### config.mk
export PLATFORM = asap7
export DESIGN_NAME = spike_rate_decoder
export DESIGN_NICKNAME = d
export VERILOG_FILES = /design/src/rtl/spike_rate_decoder.sv
export SDC_FILE = /design/constraint.sdc
export NUM_CORES = 1
export LEC_CHECK = 0
export BUFFER_PORTS_ARGS = -buffer_cell BUFx2_ASAP7_75t_R
export CORE_MARGIN = 1.2
export CORE_UTILIZATION = 23
export CORNER = BC
export DETAILED_ROUTE_END_ITERATION = 16
export PLACE_DENSITY = 0.46
export REMOVE_ABC_BUFFERS = 1
export SLEW_MARGIN = 0
export SYNTH_ARGS = -nofsm -noshare
export SYNTH_HDL_FRONTEND = slang
export SYNTH_SLANG_ARGS = --single-unit
### constraint.sdc
# times in ps, capacitances in fF
create_clock -name clk -period 240 [get_ports clk]
set_input_delay 36 -clock clk [delete_from_list [all_inputs] [get_ports clk]]
set_output_delay 36 -clock clk [all_outputs]
set_load 1 [all_outputs]
### src/rtl/spike_rate_decoder.sv
// rtl/spike_rate_decoder.sv - windowed per-channel spike rate counter with valid/ready output
// Optional ch0 inter-spike interval meter enabled by macro ISI_MEAS_EN.
module spike_rate_decoder #(
  parameter int N_CH   = 3,
  parameter int WINDOW = 256,
  parameter int CNT_W  = 8
) (
  input  logic                    clk,
  input  logic                    rst,
  input  logic                    en,
  input  logic                    clear,
  input  logic [N_CH-1:0]         spike_in,
  output logic [N_CH*CNT_W-1:0]   rate_out,
  output logic                    rate_valid,
  input  logic                    rate_ready,
  output logic                    overrun,
  output logic [CNT_W-1:0]        isi_out,
  output logic                    isi_valid
);

  localparam int WC_W = $clog2(WINDOW);
  localparam logic [WC_W-1:0]  WIN_LAST = WC_W'(WINDOW - 1);
  localparam logic [CNT_W-1:0] CNT_MAX  = '1;

  typedef enum logic {EMPTY = 1'b0, FULL = 1'b1} out_state_t;

  logic [N_CH-1:0]       spike_prev;
  logic [N_CH-1:0]       spike_evt;
  logic [WC_W-1:0]       win_cnt;
  logic [N_CH*CNT_W-1:0] acc;
  logic [N_CH*CNT_W-1:0] acc_inc;
  logic                  win_close;
  logic                  accept;
  out_state_t            state;
  out_state_t            state_next;

  assign spike_evt = spike_in & ~spike_prev;
  assign win_close = en && !clear && (win_cnt == WIN_LAST);
  assign accept    = rate_valid && rate_ready;

  // Accumulators with this cycle's events folded in; also the value captured at close.
  always_comb begin
    acc_inc = acc;
    for (int k = 0; k < N_CH; k++) begin
      if (spike_evt[k] && (acc[k*CNT_W +: CNT_W] != CNT_MAX))
        acc_inc[k*CNT_W +: CNT_W] = acc[k*CNT_W +: CNT_W] + CNT_W'(1);
    end
  end

  always_ff @(posedge clk or posedge rst) begin
    if (rst) begin
      spike_prev <= '0;
      win_cnt    <= '0;
      acc        <= '0;
    end else begin
      spike_prev <= spike_in;
      if (clear) begin
        win_cnt <= '0;
        acc     <= '0;
      end else if (en) begin
        if (win_cnt == WIN_LAST) begin
          win_cnt <= '0;
          acc     <= '0;
        end else begin
          win_cnt <= win_cnt + WC_W'(1);
          acc     <= acc_inc;
        end
      end
    end
  end

  always_ff @(posedge clk or posedge rst) begin
    if (rst)
      state <= EMPTY;
    else
      state <= state_next;
  end

  always_comb begin
    state_next = state;
    case (state)
      EMPTY:   if (win_close) state_next = FULL;
      FULL:    if (accept && !win_close) state_next = EMPTY;
      default: state_next = EMPTY;
    endcase
  end

  always_comb begin
    rate_valid = (state == FULL);
  end

  // Overwriting an unaccepted window flags overrun; a simultaneous accept consumed it.
  always_ff @(posedge clk or posedge rst) begin
    if (rst) begin
      rate_out <= '0;
      overrun  <= 1'b0;
    end else if (win_close) begin
      rate_out <= acc_inc;
      overrun  <= rate_valid && !rate_ready;
    end else if (accept) begin
      overrun  <= 1'b0;
    end
  end

`ifdef ISI_MEAS_EN
  logic [CNT_W-1:0] isi_cnt;
  logic             isi_armed;

  // Counter reloads to 1 on an event so the next event sees the true cycle distance.
  always_ff @(posedge clk or posedge rst) begin
    if (rst) begin
      isi_cnt   <= '0;
      isi_armed <= 1'b0;
      isi_out   <= '0;
      isi_valid <= 1'b0;
    end else begin
      isi_valid <= 1'b0;
      if (spike_evt[0]) begin
        isi_armed <= 1'b1;
        isi_cnt   <= CNT_W'(1);
        if (isi_armed) begin
          isi_out   <= isi_cnt;
          isi_valid <= 1'b1;
        end
      end else if (isi_cnt != CNT_MAX) begin
        isi_cnt <= isi_cnt + CNT_W'(1);
      end
    end
  end
`else
  assign isi_out   = '0;
  assign isi_valid = 1'b0;
`endif

endmodule

==> metrics.md, run 1 <==
| Metric | Value |
|---|---|
| Final net count | `481` |
| Critical path class | `register to register` |
| Max-slew violation total from the final report | `0` |
| Achievable Freq | `4.66 GHz` |
| Largest net degree at the start of global routing | `62` |
| Final Wtd Congestion | `0.542` |
| Instance count on the critical path | `4` |
| Setup violators final | `0` |
| Number of cells on the worst hold path | `2` |
| Number of distinct library cells after synthesis | `38` |
| Floorplan die height | `17.6 um` |
| First-pass detailed-route iteration total | `4` |
| Final ANT Viol Nets | `0` |
| Final Hold Vio Count | `0` |
| Wire length of the first global-routing pass | `1840 um` |
| Commonest cells after routing, fill and taps aside | `DFFASRHQNx1_ASAP7_75t_R (61), TIEHIx1_ASAP7_75t_R (61), INVx1_ASAP7_75t_R (50)` |
| Core Rows | `55` |
| Number of cells produced by synthesis | `371` |
| Worst setup EP type | `register` |
| Most Frequent Cell on Critical Path | `OA211x2_ASAP7_75t_R` |
| DIE WIDTH | `17.6 um` |
| Crit path launch | `win_cnt[2]$_DFFE_PP0P_` |
| Worst Hold Launch | `clear` |
| Leakage | `0.0326 uW` |
| WP buf/inv | `0` |
| Filler cell count in the final layout | `1039` |
| Wl on M2 | `494 um` |
| Detailed-route wire length per cell | `2.00 um` |
| Max_slew headroom | `69.3%` |
| Register bit total from synthesis | `61` |
| Total number of H-tree levels | `3` |
| Synth-to-layout area growth | `17.8%` |
| Total congestion overflow after global routing | `0` |
| Vias after detailed routing | `3788` |
| Clock Sinks | `61` |
| Origin of the critical flop-to-flop path | `win_cnt[2]$_DFFE_PP0P_` |
| Overall routed net length | `1180 um` |
| Number of global-route vias before repair | `3584` |
| Clock tree buffer depth | `2` |
| Power density relative to cell area | `10100 nW/um^2` |
| Cells along the critical path | `OR5x1 > OA211x2 > OA211x2 > AO221x1` |
| Depth of the most critical reg-to-reg path | `4` |
| Critical path data arrival time | `257 ps` |
| Root Buffer Master | `BUFx4_ASAP7_75t_R` |
| Total global routing track utilization | `4.79%` |
| Overall Power | `630 uW` |
| Routed M3 length | `563 um` |
| Number of violations of the max-capacitance limit | `0` |
| I/O Pins | `43` |
| DP Wirelength | `842 um` |
| Peak per-stage delay on the critical path | `53 ps` |
| DRC violation count after routing | `0` |
| Final critical path time including I/O delays and setup | `214 ps` |
| Area of the mapped netlist | `52.9 sq um` |
| Period utilization | `89.4%` |
| Peak supply drop | `2.89 mV` |
| Clk slew on worst S/H paths | `17 ps` |
| Number of port buffers | `33` |
| M4 routed WL | `80 um` |
| Crit-path leading delay family | `compound AO/OA/AOI/OAI gates` |
| Effective utilization at floorplan | `23.6%` |
| Die area | `309 sq um` |
| Highest net fanout along the worst path | `22` |
| Worst path required time | `283 ps` |
| DR vias/cell | `6.45` |
| Slew at the pin with the worst max-slew slack | `98.4 ps` |
| Share of final-layout standard cells stronger than drive strength 1 | `31.0%` |
| Clock tree from TritonCTS | `done` |
| Number of CTS-inserted buffers | `9` |
| Setup clock skew after layout | `3.26 ps` |
| Synth Area per Inst | `0.143 sq um` |
| Area inside the core boundary | `225 sq um` |
| Yosys warning count | `1` |
| Unrepaired setup endpoints after global routing | `false` |
| DRC violation total after the first TritonRoute iteration | `65` |
| Outcome | `completed` |
| ANT cells | `0` |
| Startpoint types | `register` |
| Slowest stage cell, crit path | `DFFASRHQNx1_ASAP7_75t_R` |
| Highest metal used | `M5` |
| Post-CTS setup repair buffer count | `0` |
| Total Negative Setup Slacks | `0 ps` |
| Tightest Hold Check Type | `primary input to register` |
| Latest clock arrival within the worst-skew pair | `47 ps` |
| Sequential area share after synthesis | `43.7%` |
[final cells by class]
type / count / area, sq um / area share (%)
tie cells: 70 / 3.06 / 4.91
inverters: 51 / 2.25 / 3.60
clock inverters: 3 / 0.248 / 0.398
clock buffers: 12 / 1.34 / 2.15
well taps: 110 / 3.21 / 5.15
repair buffers: 55 / 4.29 / 6.88
flip-flops and latches: 61 / 23.1 / 37.1
multi-input cells: 225 / 24.8 / 39.8
[metrics by stage]
stage	utilization, %	hold WS [ps]	cell area (sq um)	std cells	setup slack (ps)
floorplan	-	26.0	53.2	407	13.1
global placement	26.8	37.9	60.2	565	32.0
detailed placement	26.8	38.2	60.2	565	29.3
CTS	27.8	2.92	62.3	587	26.5
global route	27.8	1.82	62.3	587	20.4
finish	27.8	5.31	62.3	587	25.5
[path summary, 6_finish.rpt]
kind                                                 to  slack, ps
worst max-delay path                acc[17]$_DFFE_PP0P_         26
worst min-delay path             win_cnt[7]$_DFFE_PP0P_          5
worst max register to register      acc[17]$_DFFE_PP0P_         26
worst min register to register     rate_valid$_DFF_PP0_         38
max in group asynchronous            acc[4]$_DFFE_PP0P_        202
min in group asynchronous       rate_out[8]$_DFFE_PP0P_          7
[cells by family (layout without fill, tap and decap cells)]
group,Yosys count,after routing,share of synthesized area [%]
and+or+nand+nor,111,111,20.9
xor gates and xnor gates,7,7,2.12
other,2,70,0.165
AOI/OAI and AO/OA,107,107,23.9
buffers and inverters,83,121,9.21
DFF,61,61,43.7
[synthesized netlist by cell type, drive strengths merged]
library cell,count,share of area [%]
OA21,17,3.3
TIELO,1,0.083
NOR3,5,1.5
AND3,7,1.2
NAND3,3,0.91
INV,51,4.2
AND4,7,1.4
AOI21,6,1.3
AOI211,1,0.33
OAI21,18,4.0
AND2,13,2.1
OAI22,10,2.8
NOR2,17,2.8
OR3,13,2.1
AND5,5,1.1
AO21,28,4.6
AO22,2,0.50
OA31,4,1.7
AO221,2,0.55
OR5,8,1.8
OA211,15,3.3
BUF,32,5.0
DFFASRHQN,61,44
OR4,12,2.4
OA22,1,0.28
AO31,2,0.88
NAND2,9,1.5
XOR2,1,0.30
XNOR2,6,1.8
TIEHI,1,0.083
OR2,12,2.0
AO211,1,0.44
[routing by layer]
metal,vias up,track usage [%]
M7,-,0
M6,0,0
M5,0,1.79
M4,38,1.45
M3,173,9.27
M2,2161,11.0
M1,1416,-
[report_power, final]
part           total, uW  internal (uW)  switching [uW]
sequential           266            256            10.9
clock                287            139             147
combinational       76.5           28.3            48.2
total                630            423             207
[flip-flops by register name, summed over array words and instances, names as in the netlist]
name,flops
acc,24
rate_out,24
win_cnt,8
spike_prev,3
overrun,1
rate_valid,1
[repair_timing]
item,4_1_cts,5_1_grt
gates resized for setup,0,0
endpoints found under the hold margin,4,0
hold buffers,7,0
No activity file was read; power rests on OpenSTA's default activity.
==> run 2, diff against run 1 <==
--- a/config.mk
+++ b/config.mk
@@ -6,11 +6,13 @@
 export NUM_CORES = 1
 export LEC_CHECK = 0
 export BUFFER_PORTS_ARGS = -buffer_cell BUFx2_ASAP7_75t_R
+export CELL_PAD_IN_SITES_DETAIL_PLACEMENT = 1
+export CELL_PAD_IN_SITES_GLOBAL_PLACEMENT = 2
 export CORE_MARGIN = 1.2
 export CORE_UTILIZATION = 23
 export CORNER = BC
 export DETAILED_ROUTE_END_ITERATION = 16
-export PLACE_DENSITY = 0.46
+export PLACE_DENSITY = 0.59
 export REMOVE_ABC_BUFFERS = 1
 export SLEW_MARGIN = 0
 export SYNTH_ARGS = -nofsm -noshare
==> run 2 against run 1 <==
Sequential share of layout area down 0.14 points. Sequential power about the same. Setup slack better by 3.2 ps. Largest power group unchanged. Global-route usage up 0.30 points. Count of clock-buffer cells in the layout up 2. First-iteration DRC count up 58%. Flip-flop and latch count unchanged. Clock skew down 0.067 ps. Largest cell class unchanged. Non-clock buffer count down 1.
==> metrics.md, run 2 (same netlist as run 1, synthesis figures left out) <==
| Metric | Value |
|---|---|
| Final ANT Viol Nets | `0 (unchanged)` |
| Final Wtd Congestion | `0.536 (-1.0%)` |
| Achievable Freq | `4.73 GHz (+1.5%)` |
| Largest net degree at the start of global routing | `62 (unchanged)` |
| Number of violations of the max-capacitance limit | `0 (unchanged)` |
| Worst path required time | `282 ps (about the same)` |
| Total congestion overflow after global routing | `0 (unchanged)` |
| Number of cells on the worst hold path | `2 (unchanged)` |
| DIE WIDTH | `17.6 um (unchanged)` |
| Highest net fanout along the worst path | `21 (-4.5%)` |
| Peak supply drop | `2.82 mV (-2.2%)` |
| Critical path data arrival time | `254 ps (-3 ps)` |
| ANT cells | `0 (unchanged)` |
| Internal reg-to-reg setup slack | `29 ps (+3 ps)` |
| Sequential cell area | `23.1 sq um (unchanged)` |
| DP Wirelength | `900 um (+6.8%)` |
| Die area | `309 sq um (unchanged)` |
| Effective utilization at floorplan | `23.6% (unchanged)` |
| Core Util, Final | `27.9% (+0.10 points)` |
| DR vias/cell | `6.45 (unchanged)` |
| Latest clock arrival within the worst-skew pair | `47 ps (about the same)` |
| Clk slew on worst S/H paths | `16 ps (about the same)` |
| Total Negative Setup Slacks | `0 ps (unchanged)` |
| Setup clock skew after layout | `3.20 ps (-0.0675 ps)` |
| Post-CTS setup repair buffer count | `0 (unchanged)` |
| Depth of the most critical reg-to-reg path | `5 (+1)` |
| Max_slew headroom | `71.2% (+2.0 points)` |
| Number of global-route vias before repair | `3673 (+2.5%)` |
| Final Hold Vio Count | `0 (unchanged)` |
| Worst Hold Launch | `clear` |
| Setup ws final | `28.7 ps (+3.19 ps)` |
| Max-slew violation total from the final report | `0 (unchanged)` |
| Clock tree buffer depth | `2 (unchanged)` |
| Worst slack at placement | `33.7 ps (+4.43 ps)` |
| I/O Pins | `43 (unchanged)` |
| Detailed-route wire length per cell | `2.14 um (+6.9%)` |
| Total global routing track utilization | `5.10% (+0.30 points)` |
| Filler cell count in the final layout | `1190 (+15%)` |
| Cells along the critical path | `OR5x1 > OA211x2 > BUFx3 > AO21x1 > OA31x2` |
| Unrepaired setup endpoints after global routing | `false` |
| Non-filler cells, final | `587 (unchanged)` |
| Worst setup EP type | `register` |
| Hold EP | `win_cnt[7]$_DFFE_PP0P_` |
| Share of final-layout standard cells stronger than drive strength 1 | `31.0% (unchanged)` |
| WP buf/inv | `1 (+1)` |
| Period utilization | `88.0% (-1.3 points)` |
| Clock Sinks | `61 (unchanged)` |
| Startpoint types | `register` |
| Critical register-to-register path endpoint | `acc[10]$_DFFE_PP0P_` |
| Final critical path time including I/O delays and setup | `211 ps (-3.19 ps)` |
| First-pass detailed-route iteration total | `3 (-1)` |
| Floorplan die height | `17.6 um (unchanged)` |
| Biggest regs | `acc (24), rate_out (24), win_cnt (8)` |
| Synth-to-layout area growth | `18.3%` |
| Origin of the critical flop-to-flop path | `win_cnt[2]$_DFFE_PP0P_` |
| Number of CTS-inserted buffers | `9 (unchanged)` |
| Total number of H-tree levels | `3 (unchanged)` |
| DRC violation count after routing | `0 (unchanged)` |
| Area inside the core boundary | `225 sq um (unchanged)` |
| Clock tree from TritonCTS | `done` |
| Core Rows | `55 (unchanged)` |
| Overall Power | `673 uW (+6.9%)` |
| Area occupied by multi-input gates | `24.8 sq um (unchanged)` |
| Power density relative to cell area | `10800 nW/um^2 (+6.5%)` |
| Peak per-stage delay on the critical path | `53 ps (about the same)` |
| Setup violators final | `0 (unchanged)` |
| Number of cells in the design after placement | `564 (-0.18%)` |
| DRC violation total after the first TritonRoute iteration | `103 (+58%)` |
| Slowest stage cell, crit path | `DFFASRHQNx1_ASAP7_75t_R` |
| Crit-path leading delay family | `compound AO/OA/AOI/OAI gates` |
| Instance count on the critical path | `5 (+1)` |
| Wire length of the first global-routing pass | `1950 um (+6.1%)` |
| Vias after detailed routing | `3788 (unchanged)` |
| Final net count | `480 (-0.21%)` |
| Outcome | `completed` |
| Leakage | `0.0327 uW (+0.42%)` |
| Critical path class | `register to register` |
| Number of port buffers | `33 (unchanged)` |
| Tightest Hold Check Type | `primary input to register` |
| Overall routed net length | `1260 um (+6.9%)` |
| Slew at the pin with the worst max-slew slack | `92.1 ps (-6.27 ps)` |
| Root Buffer Master | `BUFx4_ASAP7_75t_R` |
| Commonest cells after routing, fill and taps aside | `DFFASRHQNx1_ASAP7_75t_R (61), TIEHIx1_ASAP7_75t_R (61), INVx1_ASAP7_75t_R (50)` |
[run 2: changes by cell type in the layout (fill, tap and decap cells not counted)]
cell / before / now
INVx4_ASAP7_75t_R: 0 / 1
BUFx3_ASAP7_75t_R: 14 / 13
INVx3_ASAP7_75t_R: 2 / 1
BUFx12_ASAP7_75t_R: 0 / 1
INVx5_ASAP7_75t_R: 1 / 0
BUFx8_ASAP7_75t_R: 2 / 3
[run 2: metrics by stage]
stage               hold WS, ps  area, sq um
detailed placement         38.4         60.1
global route               2.14         62.6
floorplan                  26.0         53.2
global placement           38.2         60.1
CTS                        1.92         62.6
finish                     4.29         62.6
[run 2: metal layers]
layer  global-route usage, %  up-vias  routed length (um)
M7                         0        -                   0
M6                         0        0                   0
M5                      1.50        0                  34
M4                      1.64       39                  59
M3                      9.91      116                 611
M2                      11.9     2218                 552
M1                         -     1415                   -
[run 2: worst max-delay path by stage]
stage | to | slack [ps] | start
floorplan | rate_out[11]$_DFFE_PP0P_ | 13 | win_cnt[0]$_DFFE_PP0P_
global placement | acc[17]$_DFFE_PP0P_ | 37 | win_cnt[2]$_DFFE_PP0P_
detailed placement | acc[10]$_DFFE_PP0P_ | 34 | win_cnt[2]$_DFFE_PP0P_
CTS | acc[10]$_DFFE_PP0P_ | 31 | win_cnt[2]$_DFFE_PP0P_
global route | acc[10]$_DFFE_PP0P_ | 23 | win_cnt[2]$_DFFE_PP0P_
finish | acc[10]$_DFFE_PP0P_ | 29 | win_cnt[2]$_DFFE_PP0P_
[run 2: report_power, final]
group | total [uW] | internal, uW | switching [uW]
sequential | 267 | 255 | 11.2
combinational | 76.0 | 27.7 | 48.3
clock | 330 | 183 | 148
total | 673 | 466 | 207
[run 2: cell type report]
type / instances / area share (%)
Multi-Input combinational cell: 225 / 39.7
Sequential cell: 61 / 37.0
Timing Repair Buffer: 54 / 6.71
Tap cell: 110 / 5.13
Tie cell: 70 / 4.89
Inverter: 51 / 3.59
Clock buffer: 14 / 2.80
Clock inverter: 2 / 0.256
[run 2: repair_timing]
action	4_1_cts	5_1_grt
gates resized for setup	0	0
hold buffers	7	0
hold endpoints to repair	4	0
